==> src/rtl/compare_pkg.sv <==
// compare_pkg: shared definitions for the sequential magnitude comparator.
//   - CMP_GT/CMP_EQ/CMP_LT : bit positions inside a {gt,eq,lt} result vector
//   - Y_GT/Y_EQ/Y_LT/Y_NONE: one-hot result constants (Y_NONE = no result)
//   - state_t              : controller states IDLE / BUSY / DONE
package compare_pkg;

    localparam int CMP_GT = 2;
    localparam int CMP_EQ = 1;
    localparam int CMP_LT = 0;

    localparam logic [2:0] Y_GT   = 3'b100;
    localparam logic [2:0] Y_EQ   = 3'b010;
    localparam logic [2:0] Y_LT   = 3'b001;
    localparam logic [2:0] Y_NONE = 3'b000;

    typedef enum logic [1:0] {
        IDLE = 2'd0,
        BUSY = 2'd1,
        DONE = 2'd2
    } state_t;

endpackage

==> src/rtl/compare_chunk.sv <==
// compare_chunk: purely combinational CHUNK-bit unsigned magnitude compare.
//   a, b : CHUNK-bit unsigned operands
//   y    : one-hot {gt,eq,lt}
module compare_chunk
    import compare_pkg::*;
#(
    parameter int CHUNK = 4
) (
    input  logic [CHUNK-1:0] a,
    input  logic [CHUNK-1:0] b,
    output logic [2:0]       y
);

    always_comb begin
        // NOTE: every output of a combinational block gets a default before
        // any branch; a path that leaves it unassigned infers a latch.
        y = Y_NONE;
        if (a > b) begin
            y = Y_GT;
        end else if (a < b) begin
            y = Y_LT;
        end else begin
            y = Y_EQ;
        end
    end

endmodule

==> src/rtl/compare_seq.sv <==
// compare_seq: multi-cycle WIDTH-bit magnitude comparator, CHUNK bits per
// cycle, MSB chunk first, stopping at the first differing chunk.
//   clk, rst_n          : clock, asynchronous active-low reset
//   in_valid / in_ready : operand handshake (a, b, signed_mode sampled on it)
//   a, b                : WIDTH-bit operands
//   signed_mode         : 1 = two's-complement compare (only if SIGNED_EN)
//   out_valid/out_ready : result handshake
//   y                   : result {gt,eq,lt}, one-hot while out_valid
//   busy                : high while a transaction is in flight or waiting
module compare_seq
    import compare_pkg::*;
#(
    parameter int WIDTH     = 16,
    parameter int CHUNK     = 4,
    parameter bit SIGNED_EN = 1'b1
) (
    input  logic             clk,
    input  logic             rst_n,
    input  logic             in_valid,
    output logic             in_ready,
    input  logic [WIDTH-1:0] a,
    input  logic [WIDTH-1:0] b,
    input  logic             signed_mode,
    output logic             out_valid,
    input  logic             out_ready,
    output logic [2:0]       y,
    output logic             busy
);

    generate
        if (CHUNK < 1) begin : g_bad_chunk
            $error("compare_seq: CHUNK must be >= 1");
        end else if (WIDTH % CHUNK != 0) begin : g_bad_width
            $error("compare_seq: WIDTH must be a multiple of CHUNK");
        end
    endgenerate

    localparam int NCHUNK = WIDTH / CHUNK;
    localparam int IDX_W  = (NCHUNK > 1) ? $clog2(NCHUNK) : 1;
    localparam logic [IDX_W-1:0] LAST_IDX = IDX_W'(NCHUNK - 1);
    localparam logic [WIDTH-1:0] MSB_MASK = WIDTH'(1) << (WIDTH - 1);

    state_t           state, state_nxt;
    logic [WIDTH-1:0] a_q, b_q;
    logic [IDX_W-1:0] idx;
    logic [2:0]       y_q;
    logic [2:0]       chunk_y;
    logic             accept;
    logic             decided;
    logic [WIDTH-1:0] flip;

    assign accept = in_valid && (state == IDLE);

    // Flipping the sign bit of both operands maps two's complement onto
    // offset binary, so every later compare can stay unsigned.
    assign flip = (SIGNED_EN && signed_mode) ? MSB_MASK : '0;

    // The operand registers shift left by CHUNK after each equal chunk, so
    // their top CHUNK bits always hold chunk idx of the captured operands.
    compare_chunk #(
        .CHUNK (CHUNK)
    ) u_chunk (
        .a (a_q[WIDTH-1 -: CHUNK]),
        .b (b_q[WIDTH-1 -: CHUNK]),
        .y (chunk_y)
    );

    // A differing chunk settles the result; so does the last chunk.
    assign decided = !chunk_y[CMP_EQ] || (idx == LAST_IDX);

    always_comb begin
        state_nxt = state;
        case (state)
            IDLE:    if (accept)    state_nxt = BUSY;
            BUSY:    if (decided)   state_nxt = DONE;
            DONE:    if (out_ready) state_nxt = IDLE;
            default:                state_nxt = IDLE;
        endcase
    end

    // NOTE: sequential state uses non-blocking assignments so every register
    // samples pre-edge values regardless of statement or process order.
    always_ff @(posedge clk or negedge rst_n) begin
        if (!rst_n) begin
            state <= IDLE;
        end else begin
            state <= state_nxt;
        end
    end

    always_ff @(posedge clk or negedge rst_n) begin
        if (!rst_n) begin
            a_q <= '0;
            b_q <= '0;
            idx <= '0;
            y_q <= Y_NONE;
        end else begin
            case (state)
                IDLE: begin
                    if (accept) begin
                        a_q <= a ^ flip;
                        b_q <= b ^ flip;
                        idx <= '0;
                    end
                end
                BUSY: begin
                    if (decided) begin
                        // chunk_y is already Y_EQ when the last chunk matches.
                        y_q <= chunk_y;
                    end else begin
                        a_q <= a_q << CHUNK;
                        b_q <= b_q << CHUNK;
                        idx <= idx + IDX_W'(1);
                    end
                end
                default: ;
            endcase
        end
    end

    assign in_ready  = (state == IDLE);
    assign out_valid = (state == DONE);
    assign busy      = (state != IDLE);
    assign y         = y_q;

endmodule
==> config.mk <==
export PLATFORM = asap7
export DESIGN_NAME = compare_seq
export DESIGN_NICKNAME = d
export VERILOG_FILES = /design/src/rtl/compare_pkg.sv /design/src/rtl/compare_chunk.sv /design/src/rtl/compare_seq.sv
export SDC_FILE = /design/constraint.sdc
export NUM_CORES = 1
export LEC_CHECK = 0
export BUFFER_PORTS_ARGS = -buffer_cell BUFx4_ASAP7_75t_R
export CAP_MARGIN = 15
export CORE_MARGIN = 1.2
export CORE_UTILIZATION = 55
export CORNER = BC
export CTS_BUF_LIST = BUFx4_ASAP7_75t_R BUFx8_ASAP7_75t_R BUFx16f_ASAP7_75t_R
export DETAILED_ROUTE_END_ITERATION = 8
export PLACE_DENSITY = 0.89
export SLEW_MARGIN = 25
export SYNTH_ARGS = -nofsm -noshare
export SYNTH_HDL_FRONTEND = slang
export SYNTH_SLANG_ARGS = --single-unit
==> constraint.sdc <==
# times in ps, capacitances in fF
create_clock -name clk -period 340 [get_ports clk]
set_clock_uncertainty 15 [all_clocks]
set_input_delay 17 -clock clk [delete_from_list [all_inputs] [get_ports clk]]
set_output_delay 17 -clock clk [all_outputs]
set_load 5 [all_outputs]
After elaboration in Yosys (flattened, before gate mapping)
Cells that the tools add are included.
{"block": "totals", "ff_bits": 39, "latch_bits": 0, "ram_bits": 0, "romBits": 0, "out_inout_bits": 6, "word_cells": 42, "mem_count": 0}
{"block": "op_classes", "addsub": 1, "n_mul": 0, "div_mod_pow": 0, "magnitude_cmp": 2, "n_eq_ne": 7, "shifts": 0, "mux": 16, "bitwise": 2, "reduce_logical": 9}
{"cell": "2-to-1 mux 16 bit", "n": 5}
{"cell": "case mux 16 bit (2 select lines)", "n": 2}
{"cell": "XOR 16 bit", "n": 2}
{"cell": "2-to-1 mux 2 bit", "n": 6}
{"cell": "case mux 2 bit (3 select lines)", "n": 1}
{"cell": "AND reduction 3 bit", "n": 2}
{"cell": "equality test 2 bit, second input constant", "n": 2}
{"cell": "> comparator 4 bit", "n": 1}
{"cell": "less-than comparator 4 bit", "n": 1}
{"cell": "inequality test 2 x 1 -> 1 bit, second input constant", "n": 2}
{"cell": "inequality test 2 bit, second input constant", "n": 2}
{"cell": "case mux 2 bit (2 select lines)", "n": 1}
{"cell": "nonzero test 2 bit", "n": 2}
{"cell": "2-to-1 mux 3 bit", "n": 1}
{"cell": "adder 2 x 1 -> 2 bit, second input constant", "n": 1}
{"cell": "equality test 2 x 1 -> 1 bit, second input constant", "n": 1}
{"cell": "logical NOT 2 bit", "n": 1}
{"cell": "AND reduction 2 bit", "n": 1}
{"cell": "logical AND 1 bit", "n": 1}
{"cell": "logical NOT 1 bit", "n": 1}
{"cell": "logical OR 1 bit", "n": 1}

Depth between registers and ports, before layout
Gate-level depths: netlist of the first run.
{"block": "depth", "ltp_word": 7, "mapped_depth": 8}

By module
From an unflattened synthesis of the first run, not the netlist that was laid out.
{"block": "hier_totals", "hier_cells": 222, "hier_area_um2": 30.866}
{"mod": "compare_seq", "instances": 1, "cells_per_inst": 204, "area_each_um2": 28.941}
{"mod": "compare_chunk", "instances": 1, "cells_per_inst": 18, "area_each_um2": 1.925}

Worst setup path before layout of the first run
Ideal clock, no wire load.
{"block": "synth_timing", "path_type": "register -> register", "start": "register a_q[15]", "end": "register a_q[15]", "setup_time_ps": 14.6, "t_arrival_ps": 194.3, "t_required_ps": 310.4, "setup_slack_ps": 116.1, "stages_incl_launch_ff": 9, "n_path_buf": 3, "synth_period_minus_slack_ps": 223.9, "path_cell_list": "DFFASRHQNx1 > XOR2x2 > OR5x1 > BUFx3 > AO21x1 > BUFx3 > BUFx6f > NAND2x1 > OA21x2"}
{"block": "synth_via", "elab_chain_cells": 7}
{"element": "from (decl)", "line_no": "compare_seq.sv:44", "text": "logic [WIDTH-1:0] a_q, b_q;"}
{"element": "from (signal assigned)", "line_no": "compare_seq.sv:101", "text": "a_q <= a ^ flip;"}
{"element": "from (signal assigned)", "line_no": "compare_seq.sv:111", "text": "a_q <= a_q << CHUNK;"}
{"element": "less-than comparator 4 bit", "line_no": "compare_chunk.sv:20", "text": "end else if (a < b) begin"}
{"element": "2-to-1 mux 2 bit", "line_no": "compare_chunk.sv:20"}
{"element": "2-to-1 mux 3 bit (*)", "line_no": "compare_chunk.sv:18", "text": "if (a > b) begin"}
{"element": "logical NOT 1 bit (*)", "line_no": "compare_seq.sv:69", "text": "assign decided = !chunk_y[CMP_EQ] || (idx == LAST_IDX);"}
{"element": "logical OR 1 bit (*)", "line_no": "compare_seq.sv:69"}
{"element": "inequality test 2 bit (no source line) (*)"}
{"element": "AND reduction 3 bit (no source line) (*)"}
Mark *: on every way between the ends. The rest lies on a longest branch, timed or not.
A chain may end at the register's enable or synchronous reset.

Final worst setup path of the first run
{"block": "layout_timing", "start": "register a_q[15]", "end": "register a_q[0]"}
Same word-level chain as after synthesis.

==> results of run 1 <==
==> through the flow <==
stage	hold WS, ps	cell area (um2)
detailed placement	17.0	36.9
CTS	2.57	40.7
global route	2.06	40.7
floorplan	-14.9	32.1
global placement	17.1	36.9
finish	2.69	40.7
==> power groups by stage <==
stage	combinational (uW)	clock (uW)	sequential [uW]
detailed placement	549	0	380
global placement	544	0	377
global route	589	99.7	380
CTS	561	94.4	375
finish	563	94.8	375
floorplan	509	0	366
==> cell usage in the layout (no fill, tap or decap), types with 2 or more instances in the layout <==
cell type,count
DFFASRHQNx1_ASAP7_75t_R,39
NAND2x1_ASAP7_75t_R,31
BUFx2_ASAP7_75t_R,43
NOR2x1_ASAP7_75t_R,2
AND2x2_ASAP7_75t_R,2
AO32x1_ASAP7_75t_R,9
AOI22x1_ASAP7_75t_R,24
INVx1_ASAP7_75t_R,21
OA211x2_ASAP7_75t_R,24
OA21x2_ASAP7_75t_R,3
BUFx3_ASAP7_75t_R,3
BUFx4_ASAP7_75t_R,48
AO22x1_ASAP7_75t_R,2
AND3x1_ASAP7_75t_R,3
XOR2x2_ASAP7_75t_R,6
AO221x1_ASAP7_75t_R,2
TIEHIx1_ASAP7_75t_R,39
==> tightest hold or removal path, stage by stage <==
cell and delay, ps:
BUFx2_ASAP7_75t_R 10, BUFx4_ASAP7_75t_R 17, BUFx2_ASAP7_75t_R 12, AO32x1_ASAP7_75t_R 15
==> cell families (layout without fill, tap and decap cells) <==
logic type | Yosys count | after routing | share of synthesized area
AOI/OAI and AO/OA | 68 | 68 | 0.285
xor gates and xnor gates | 6 | 6 | 0.0316
buffers and inverters | 38 | 116 | 0.0780
DFF | 39 | 39 | 0.485
other | 1 | 39 | 0.00144
and+or+nand+nor | 41 | 41 | 0.119
==> registers in the layout, summed over array words and instances (netlist names) <==
name / flops
b_q: 16
state: 2
y: 3
a_q: 16
idx: 2
==> metal layers <==
metal	up-vias	GRT usage	wire, um
M1	882	-	-
M2	1256	0.160	187
M3	154	0.151	297
M4	28	0.0319	60
M5	0	0.0357	35
M6	0	0	0
M7	-	0	0
==> final cells by class <==
cell class,instances,area (um2)
clock buffers,6,0.612
fillers,248,13.2
inverters,21,0.919
multi-input cells,115,13.3
flip-flops and latches,39,14.8
well taps,54,1.57
tie cells,39,1.71
repair buffers,89,7.83
==> worst min-delay path by stage <==
stage | endpoint | slack (ps) | cells past startpoint
3_5_place_dp | y[0] | 17 | 1
6_report | b_q[3] | 3 | 4
5_1_grt | b_q[1] | 2 | 4
4_1_cts | a_q[3] | 3 | 4
3_3_place_gp | y[0] | 17 | 1
2_1_floorplan | a_q[0] | -15 | 0
==> repair_timing <==
action                    CTS  global route
resized for setup           0             0
hold buffers               43             0
hold endpoints to repair   72             0
setup buffers               0             0
==> PnR_summary.wiki, run 1 <==
{| class="wikitable"
! Metric !! Value
|-
| Worst ir drop on vdd || between 0.005 and 0.006 V
|-
| Flip-flop and latch count after synthesis || 39
|-
| R2r startpoint || a_q[15]
|-
| Area leader, netlist || DFFASRHQNx1_ASAP7_75t_R
|-
| Unrepaired setup endpoints after global routing || no
|-
| Crit path max-delay cell type || DFFASRHQNx1_ASAP7_75t_R
|-
| Dominant register cell in the synthesized netlist || DFFASRHQNx1_ASAP7_75t_R
|-
| Die boundary height || about 10 um
|-
| Post-synthesis instance area || ~30 um2
|-
| Initial cell density of the core || 0.565
|-
| Highest attainable clock frequency || a little under 4 GHz
|-
| Top cell type's share of synthesized area || 0.485
|-
| Type of the most critical hold path || input pin to flip-flop
|-
| Clock period minus final worst setup slack || between 200 and 300 ps
|-
| Number of I/O port buffers || 42
|-
| Kind of start point of the critical path || flip-flop
|-
| Critical Path End Type || flip-flop
|-
| Critical Setup Path Class || flip-flop to flip-flop
|-
| Data arrival time at the worst-slack endpoint || between 200 and 300 ps
|-
| Final Net Count || roughly 350
|-
| Clock transition time at the flip-flop clock pins of the worst setup and hold paths || between 15 and 20 ps
|-
| Max-cap viol count || 0
|-
| Routed vias/inst || between 6 and 7
|-
| Worst R2R Path Depth || 5
|-
| Die Wd || between 9 and 10 um
|-
| Critical register-to-register path endpoint || a_q[0]
|-
| Cell Rows || 27
|-
| WP data required || 362 ps
|-
| Unique cell type count in the Yosys netlist || 25
|-
| Worst Setup Slack, final || 87.5 ps
|-
| Power density of the placed cells || 25400 nW/um2
|-
| Slew Viols, Final || 0
|-
| Crit path largest cell delay || around 54 ps
|-
| Pint || around 610 uW
|-
| Leakage dissipation || 0.0190 uW
|-
| CTS tree || done
|-
| Final setup viols || 0
|-
| Area of the die || 96.9 um2
|-
| Remaining antenna violation count || 0
|-
| Non-filler instance count after layout || around 360
|-
| Clock tree sinks || 39
|-
| Status || finished clean
|-
| Synth async-reset ratio || 1.00
|-
| Maximum fanout count along the critical path || 34
|-
| Deepest clock path buffer count || 2
|-
| Fraction of power spent switching nets || 0.412
|-
| Routability cong. || between 0.5 and 0.6
|-
| Ratio of final minimum period to clock period || 0.743
|-
| Destination of the critical timing path || a_q[0]
|-
| HPWL reported at the end of detailed placement || around 370 um
|-
| Setup slack at placement || between 80 and 90 ps
|-
| Pin count of the biggest net entering global routing || 40
|-
| Setup crit start || a_q[15]
|-
| Stages on worst setup path || 5
|-
| Remaining routing DRC violations || 0
|-
| Transition time at the pin with the least slew margin || approximately 130 ps
|-
| Sum of routed wire length over all layers || 581 um
|-
| Per-cell routed wire length || about 1.6 um
|-
| Combinational share of power || 0.545
|-
| Layout cell share with drive strength beyond 1 || 0.424
|-
| Number of warnings issued by yosys || 1
|-
| Util after Layout || 0.755
|-
| Global route overflow || 0
|-
| Final Hold Fails || 0
|-
| Total number of vias || roughly 2300
|-
| Switching power || 426 uW
|-
| GR Util All Layers || 0.0771
|-
| Setup slack of the most critical reg-to-reg path || slightly below 90 ps
|-
| # IOs || 43
|-
| Inserted Clock Buffers || 5
|-
| Global-route wire length before repair || 976 um
|-
| Clock group share of total power || 0.092
|-
| Top delay family on crit path || compound AO/OA/AOI/OAI gates
|-
| Iter 0 DRT Violations || 83
|-
| Average footprint of a synthesized cell || roughly 0.16 um2
|-
| Root Driver || BUFx4_ASAP7_75t_R
|-
| Floorplan Core Area || ~54 um2
|-
| Buffers and inverters on the worst path || 1
|-
| Cell types occupying the most area after synthesis || DFFASRHQNx1_ASAP7_75t_R 49%, AOI22x1_ASAP7_75t_R 11%, OA211x2_ASAP7_75t_R 9.2%
|-
| Hold_sp || b[3]
|-
| Dpl cells || 314
|-
| Headroom to the max-slew limit || 0.591
|-
| Most used standard cells in the synthesized netlist || 39 x DFFASRHQNx1_ASAP7_75t_R, 31 x NAND2x1_ASAP7_75t_R, 24 x AOI22x1_ASAP7_75t_R, 24 x OA211x2_ASAP7_75t_R, 21 x INVx1_ASAP7_75t_R
|-
| Synthesized instance count || roughly 190
|-
| Most common cell in the synthesized netlist || DFFASRHQNx1_ASAP7_75t_R
|-
| Relative contribution of sequential cells to total power || 0.363
|-
| Vias in the first global route || 2169
|-
| Latest clock arrival within the worst-skew pair || between 40 and 50 ps
|-
| Area added between synthesis and finish || 33.5%
|-
| 1st-pass router iterations || 3
|-
| Maximum level of the CTS H-tree || 2
|-
| Cells along the critical path || XOR2x2, OR5x1, AO21x1, BUFx3, AO32x1
|-
| Total power || 1030 uW
|-
| Sum of negative setup slack || 0 ps
|-
| Antenna diodes || 0
|-
| Post-synthesis sequential area ratio || 0.485
|}
No activity file was read; power rests on OpenSTA's default activity.
==> run 2, diff against run 1 <==
==> constraint.sdc (replaced) <==
# times in ps, capacitances in fF
create_clock -name clk -period 239 [get_ports clk]
set_clock_uncertainty 15 [all_clocks]
set_input_delay 11.95 -clock clk [delete_from_list [all_inputs] [get_ports clk]]
set_output_delay 11.95 -clock clk [all_outputs]
set_load 5 [all_outputs]
==> run 2 against run 1 <==
  * Worst hold slack improved by 0.16 ps
  * Setup slack worse by 87 ps
  * Routed wire length rose by 7.2%
  * Via count rose by 2.6%
  * Largest power group unchanged
  * Cell count rose by 5.8%
  * Critical endpoint is now a_q[3]
  * Register-to-register slack got worse by 87 ps
  * Clock power up 56%
  * Critical path depth grew 1
  * Sequential power grew 41%
  * Flip-flop and latch count stayed put
  * Design area up 4.6%
==> PnR_summary.wiki, run 2 (same netlist as run 1, synthesis figures left out) <==
{| class="wikitable"
! Metric !! Value
|-
| 1st-pass router iterations || 4
|-
| Non-filler instance count after layout || between 300 and 400
|-
| Kind of start point of the critical path || flip-flop
|-
| Relative contribution of sequential cells to total power || 0.341
|-
| Cells along the critical path || XOR2x2, OR5x1, AO21x1, BUFx6f, AO32x1, BUFx2
|-
| Routability cong. || 0.527
|-
| CTS tree || done
|-
| WHS Path Cells || 5
|-
| Most used cells in the layout excluding fill and tap cells || 53 x BUFx2_ASAP7_75t_R, 47 x BUFx4_ASAP7_75t_R, 39 x DFFASRHQNx1_ASAP7_75t_R, 39 x TIEHIx1_ASAP7_75t_R, 31 x NAND2x1_ASAP7_75t_R
|-
| Switching power || between 600 and 700 uW
|-
| Highest attainable clock frequency || around 4.2 GHz
|-
| Final Net Count || 367
|-
| Cell Rows || 27
|-
| Area added between synthesis and finish || 39.6%
|-
| Remaining routing DRC violations || 0
|-
| Critical Setup Path Class || flip-flop to flip-flop
|-
| # IOs || 43
|-
| Min Hold Slack || between 2 and 3 ps
|-
| Fraction of power spent switching nets || 0.406
|-
| Post-CTS Resized || 0
|-
| Per-cell routed wire length || 1.62 um
|-
| Critical Path End Type || flip-flop
|-
| Status || finished clean
|-
| Final setup viols || 0
|-
| Dpl cells || approximately 320
|-
| Global-route wire length before repair || 1030 um
|-
| Max-cap viol count || 0
|-
| Leading cell type in the layout, fill and taps excluded || BUFx2_ASAP7_75t_R
|-
| GR Util All Layers || 0.0797
|-
| Combinational share of power || 0.564
|-
| Leakage dissipation || approximately 0.020 uW
|-
| HPWL reported at the end of detailed placement || ~400 um
|-
| Worst ir drop on vdd || roughly 0.0081 V
|-
| Latest clock arrival within the worst-skew pair || between 40 and 50 ps
|-
| Maximum level of the CTS H-tree || 2
|-
| Die Wd || a little under 10 um
|-
| Root Driver || BUFx4_ASAP7_75t_R
|-
| Hold_sp || a[7]
|-
| Layout cell share with drive strength beyond 1 || 0.461
|-
| Clock period minus final worst setup slack || 239 ps
|-
| Maximum fanout count along the critical path || 28
|-
| Area of the die || between 90 and 100 um2
|-
| Clock tree sinks || 39
|-
| WP data required || 262 ps
|-
| Total power || 1550 uW
|-
| R2r startpoint || b_q[13]
|-
| Sum of routed wire length over all layers || between 600 and 700 um
|-
| Type of the most critical hold path || input pin to flip-flop
|-
| Crit path max-delay cell type || DFFASRHQNx1_ASAP7_75t_R
|-
| Inserted Clock Buffers || 5
|-
| Ratio of final minimum period to clock period || 0.999
|-
| Total number of vias || about 2400
|-
| Hold Path Sink || a_q[7]
|-
| Routed vias/inst || slightly above 6
|-
| Clock transition time at the flip-flop clock pins of the worst setup and hold paths || between 15 and 20 ps
|-
| Vias in the first global route || 2344
|-
| Headroom to the max-slew limit || 0.609
|-
| Setup slack of the most critical reg-to-reg path || approximately 0.28 ps
|-
| Transition time at the pin with the least slew margin || between 100 and 150 ps
|-
| Initial cell density of the core || 0.565
|-
| Power density of the placed cells || ~36000 nW/um2
|-
| Slew Viols, Final || 0
|-
| Antenna diodes || 0
|-
| Clock group share of total power || 0.096
|-
| Number of I/O port buffers || between 40 and 50
|-
| Pin count of the biggest net entering global routing || 40
|-
| Final Hold Fails || 0
|-
| Pint || slightly above 900 uW
|-
| Die boundary height || 9.84 um
|-
| Remaining antenna violation count || 0
|-
| Data arrival time at the worst-slack endpoint || roughly 260 ps
|-
| Crit path largest cell delay || around 53 ps
|-
| Worst R2R Path Depth || 6
|-
| Iter 0 DRT Violations || 75
|-
| Global route overflow || 0
|-
| Deepest clock path buffer count || 2
|-
| Floorplan Core Area || ~54 um2
|-
| Critical register-to-register path endpoint || a_q[3]
|}
==> run 2: changes by cell type in the layout (fill, tap and decap cells not counted) <==
cell,before,now
BUFx6f_ASAP7_75t_R,1,3
BUFx2_ASAP7_75t_R,43,53
BUFx4_ASAP7_75t_R,48,47
BUFx8_ASAP7_75t_R,0,1
INVx2_ASAP7_75t_R,0,1
BUFx3_ASAP7_75t_R,3,11
==> run 2: worst max path at each step <==
stage / startpoint / endpoint / slack (ps) / cells after the start
global route: b_q[12] / a_q[3] / -0.4 / 6
global placement: a_q[14] / b_q[2] / 19 / 5
detailed placement: a_q[14] / b_q[0] / 14 / 5
floorplan: a_q[15] / a_q[15] / 15 / 8
finish: b_q[13] / a_q[3] / 0.3 / 6
CTS: a_q[14] / a_q[3] / 3 / 6
==> run 2: layer usage <==
layer / wire (um) / GRT usage
M6: 0 / 0
M3: 338 / 0.169
M2: 195 / 0.163
M5: 26 / 0.0245
M4: 63 / 0.0315
M7: 0 / 0
==> run 2: final cells by class <==
type | count | area (um2)
clock buffer | 6 | 0.685
clock inverter | 1 | 0.0583
fill | 236 | 11.4
inverter | 21 | 0.919
multi-input combinational | 115 | 13.3
sequential | 39 | 14.8
tap | 54 | 1.57
tie | 39 | 1.71
timing repair buffer | 109 | 9.55
==> run 2: timing repair <==
action | in CTS | in global routing
hold buffers | 53 | 0
setup buffers | 0 | 7
hold endpoints to repair | 72 | 0
endpoints found under the setup margin | 0 | 1
==> run 2: stage by stage <==
| stage | area [um2] | TNS (ps) | util | setup slack, ps |
|---|---|---|---|---|
| final | 42.5 | 0 | 0.789 | 0.275 |
| after global routing | 42.5 | -0.430 | 0.789 | -0.430 |
| after CTS | 41.9 | 0 | 0.778 | 3.40 |
| after detailed placement | 37.3 | 0 | 0.692 | 14.0 |
| after global placement | 37.3 | 0 | 0.692 | 19.0 |
| after floorplan | 32.1 | 0 | - | 15.1 |
==> run 2: power by group through the flow <==
stage | clock network (uW) | logic [uW] | registers, uW
after floorplan | 0 | 725 | 521
after global placement | 0 | 796 | 535
after detailed placement | 0 | 805 | 540
after CTS | 148 | 829 | 532
after global routing | 155 | 912 | 535
final | 148 | 874 | 528
==> run 2: worst max-delay path: cells and delay by family, from the launching register on <==
kind	cells	cell delay (ps)
XOR/XNOR	1	25
AND/OR/NAND/NOR	1	42
buffers and inverters	2	37
flip-flops	1	53
AO/OA/AOI/OAI	2	56
==> run 3, diff against run 2 <==
--- a/config.mk
+++ b/config.mk
@@ -8,12 +8,14 @@
 export BUFFER_PORTS_ARGS = -buffer_cell BUFx4_ASAP7_75t_R
 export CAP_MARGIN = 15
 export CORE_MARGIN = 1.2
-export CORE_UTILIZATION = 55
+export CORE_UTILIZATION = 56
 export CORNER = BC
 export CTS_BUF_LIST = BUFx4_ASAP7_75t_R BUFx8_ASAP7_75t_R BUFx16f_ASAP7_75t_R
 export DETAILED_ROUTE_END_ITERATION = 8
-export PLACE_DENSITY = 0.89
+export PLACE_DENSITY = 0.9
 export SLEW_MARGIN = 25
 export SYNTH_ARGS = -nofsm -noshare
 export SYNTH_HDL_FRONTEND = slang
+export SYNTH_HIERARCHICAL = 1
+export SYNTH_MINIMUM_KEEP_SIZE = 0
 export SYNTH_SLANG_ARGS = --single-unit
==> run 3 against run 2 <==
  * The flow now finishes with violations (hold timing, setup timing)
  * Area after synthesis increased by 1.3%
  * Worst hold slack worse by 3.4 ps
  * Fmax shrank 0.67%
  * Global-route usage up 3.3 points
  * Cell count grew 15%
  * Synthesized cell count increased by 15%
  * Combinational power down 2%
  * Design area increased by 6.6%
  * Flip-flop and latch count is the same
  * Routed wire length up 43%
  * Core utilization grew 9.1 points
==> PnR_summary.wiki, run 3 <==
{| class="wikitable"
! Metric !! Value
|-
| Transition time at the pin with the least slew margin || approximately 140 ps
|-
| M4 GRT Util || 0.0356
|-
| Clock tree sinks || 39
|-
| Final Hold Fails || 1
|-
| Dpl cells || approximately 360
|-
| Initial cell density of the core || 0.599
|-
| Pin count of the biggest net entering global routing || 40
|-
| Die boundary height || 9.82 um
|-
| # IOs || 43
|-
| Type of the most critical hold path || input pin to flip-flop
|-
| Final Net Count || between 400 and 500
|-
| Post-synthesis share of cell area spent on full adders, half adders and majority gates || 0.0128
|-
| Routability cong. || 0.504
|-
| Global-route wire length before repair || between 1000 and 1500 um
|-
| Post-synthesis sequential area ratio || 0.479
|-
| Kind of start point of the critical path || flip-flop
|-
| Iter 0 DRT Violations || between 70 and 80
|-
| Routed vias/inst || roughly 6.6
|-
| Clock group share of total power || 0.101
|-
| M3 routing resource usage after global routing || 0.250
|-
| Max-cap viol count || 0
|-
| Worst ir drop on vdd || just over 0.008 V
|-
| Main combinational cell family by area after synthesis || compound AO/OA/AOI/OAI gates
|-
| Synthesized instance count || around 220
|-
| Die Wd || a little under 10 um
|-
| Unique cell type count in the Yosys netlist || 26
|-
| Critical Setup Path Class || flip-flop to flip-flop
|-
| Failing checks || hold timing, setup timing
|-
| Per-cell routed wire length || 2.01 um
|-
| Maximum fanout count along the critical path || 6
|-
| Remaining antenna violation count || 0
|-
| Highest attainable clock frequency || about 4.2 GHz
|-
| Most used cells in the layout excluding fill and tap cells || 70 x BUFx2_ASAP7_75t_R, 49 x BUFx4_ASAP7_75t_R, 48 x INVx1_ASAP7_75t_R, 39 x DFFASRHQNx1_ASAP7_75t_R, 39 x TIEHIx1_ASAP7_75t_R
|-
| GR Util All Layers || 0.113
|-
| Remaining routing DRC violations || 0
|-
| Status || finished with violations
|-
| Area of the die || about 97 um2
|-
| Fraction of the mapped netlist area in compound gates || 0.248
|-
| Post-synthesis xor/xnor area fraction || 0.0269
|-
| Final setup viols || 2
|-
| Leading cell type in the layout, fill and taps excluded || BUFx2_ASAP7_75t_R
|-
| Layout cell share with drive strength beyond 1 || 0.479
|-
| Most common cell in the synthesized netlist || INVx1_ASAP7_75t_R
|-
| WP data required || 252 ps
|-
| Headroom to the max-slew limit || 0.576
|-
| Global route overflow || 0
|-
| Maximum level of the CTS H-tree || 2
|-
| Power density of the placed cells || 33600 nW/um2
|-
| Vias in the first global route || roughly 2700
|-
| Total cell area at the placement stage || 38.7 um2
|-
| Deepest clock path buffer count || 2
|-
| Floorplan Core Area || between 50 and 60 um2
|-
| Unrepaired setup endpoints after global routing || yes
|-
| Clock period minus final worst setup slack || roughly 240 ps
|-
| Ratio of final minimum period to clock period || 1.01
|-
| Slew Viols, Final || 0
|-
| Pint || between 900 and 1000 uW
|-
| Filler cells || roughly 160
|-
| Critical Path End Type || flip-flop
|-
| 1st-pass router iterations || 4
|-
| Synth async-reset ratio || 1.00
|-
| Clock transition time at the flip-flop clock pins of the worst setup and hold paths || ~18 ps
|-
| Switching power || slightly above 600 uW
|-
| Cell types occupying the most area after synthesis || DFFASRHQNx1_ASAP7_75t_R 48%, AOI21x1_ASAP7_75t_R 9.8%, OA211x2_ASAP7_75t_R 8.3%
|-
| Post-synthesis instance area || a little over 30 um2
|-
| CTS tree || done
|-
| Total number of vias || approximately 3000
|-
| Antenna diodes || 0
|-
| Number of warnings issued by yosys || 33
|-
| Total power || between 1500 and 2000 uW
|-
| HPWL reported at the end of detailed placement || between 400 and 500 um
|-
| Min Hold Slack || -0.536 ps
|-
| Non-filler instance count after layout || approximately 440
|-
| Top cell type's share of synthesized area || 0.479
|-
| Relative contribution of sequential cells to total power || 0.336
|-
| Cell Rows || 26
|-
| Sum of routed wire length over all layers || a little under 900 um
|-
| Data arrival time at the worst-slack endpoint || ~250 ps
|-
| Leakage dissipation || roughly 0.023 uW
|-
| Most used standard cells in the synthesized netlist || 50 x INVx1_ASAP7_75t_R, 39 x DFFASRHQNx1_ASAP7_75t_R, 26 x AOI21x1_ASAP7_75t_R, 23 x OR3x1_ASAP7_75t_R, 22 x OA211x2_ASAP7_75t_R
|-
| Dominant register cell in the synthesized netlist || DFFASRHQNx1_ASAP7_75t_R
|-
| Combinational share of power || 0.562
|-
| Final standard cell area without fillers || about 45 um2
|-
| Simple-gate area share of the yosys netlist || 0.124
|-
| Area added between synthesis and finish || 47.0%
|-
| Average footprint of a synthesized cell || roughly 0.14 um2
|-
| Worst Setup Slack, final || -1.32 ps
|-
| Inserted Clock Buffers || 5
|-
| Flip-flop and latch count after synthesis || 39
|-
| Area leader, netlist || DFFASRHQNx1_ASAP7_75t_R
|-
| Sum of negative setup slack || -1.42 ps
|-
| Fraction of power spent switching nets || 0.400
|-
| Latest clock arrival within the worst-skew pair || 43 ps
|-
| Root Driver || BUFx4_ASAP7_75t_R
|-
| Number of I/O port buffers || between 40 and 50
|-
| M2 Use GR || 0.222
|-
| GRT busiest layer || M3
|}
## run 3: cell count changes after synthesis, moves of 3 or more
cell	delta
XOR2x2_ASAP7_75t_R	-6
INVx2_ASAP7_75t_R	+3
NAND2x1_ASAP7_75t_R	-29
OR3x1_ASAP7_75t_R	+22
XNOR2x2_ASAP7_75t_R	+3
AO21x1_ASAP7_75t_R	+6
MAJx2_ASAP7_75t_R	+3
AOI21x1_ASAP7_75t_R	+25
AOI22x1_ASAP7_75t_R	-24
INVx1_ASAP7_75t_R	+29
## run 3: power groups by stage
stage	clock [uW]	combinational, uW	sequential [uW]
detailed placement	0	752	513
finish	154	858	513
CTS	150	787	506
floorplan	0	618	501
global route	161	887	517
global placement	0	741	509
## run 3: final cells by class
cell class	instances	area, um2	share of cell area
clock buffers	7	0.714	0.0158
flip-flops and latches	39	14.8	0.326
repair buffers	134	11.5	0.253
clock inverters	1	0.0583	0.00129
tie cells	39	1.71	0.0376
multi-input cells	117	12.7	0.280
inverters	53	2.39	0.0527
well taps	52	1.52	0.0334
## run 3: what timing repair did
| action | 4_1_cts | 5_1_grt |
|---|---|---|
| hold buffers | 69 | 0 |
| gates cloned | 0 | 1 |
| setup buffers | 2 | 7 |
| resized for setup | 0 | 2 |
| setup endpoints to repair | 17 | 33 |
| pin swaps | 0 | 0 |
| hold endpoints to repair | 70 | 0 |
## run 3: metrics by stage
step,utilization,setup WS [ps],hold WS [ps]
finish,0.880,-1.32,-0.536
global route,0.880,-8.03,-0.00477
CTS,0.866,1.88,0.173
detailed placement,0.750,-0.182,10.9
global placement,0.750,5.39,11.2
floorplan,-,0.171,-20.0
## run 3: logic make-up (layout without fill, tap and decap cells)
family | Yosys count | count (layout)
other | 1 | 39
and+or+nand+nor | 41 | 41
DFF | 39 | 39
buffers and inverters | 65 | 195
AOI/OAI and AO/OA | 68 | 68
adders and majority gates | 3 | 3
xor gates and xnor gates | 5 | 5
## run 3: per-layer routing
layer  share of wire  wire length, um
M7                 0                0
M6                 0                0
M3              0.55              486
M4              0.14              123
M5             0.045               40
M2              0.27              238
## run 3: worst paths after layout
path,endpoint,start,slack [ps],cells past startpoint
max,a_q[15],a_q[14],-1,10
min,a_q[8],a[8],-0.5,5
max reg2reg,a_q[15],a_q[14],-1,10
min reg2reg,b_q[5],b_q[5],24,1
max in group asynchronous,b_q[5],rst_n,178,3
min in group asynchronous,b_q[2],rst_n,0.8,3
## run 3: worst max-delay path, stage by stage, from the launching register on
cell and delay, ps:
DFFASRHQNx1_ASAP7_75t_R 48, INVx2_ASAP7_75t_R 11, XNOR2x1_ASAP7_75t_R 17, AND2x4_ASAP7_75t_R 16
AND4x2_ASAP7_75t_R 25, OA21x2_ASAP7_75t_R 19, AOI21x1_ASAP7_75t_R 13, INVx2_ASAP7_75t_R 16
BUFx2_ASAP7_75t_R 23, NOR2x1_ASAP7_75t_R 11, AOI21x1_ASAP7_75t_R 9
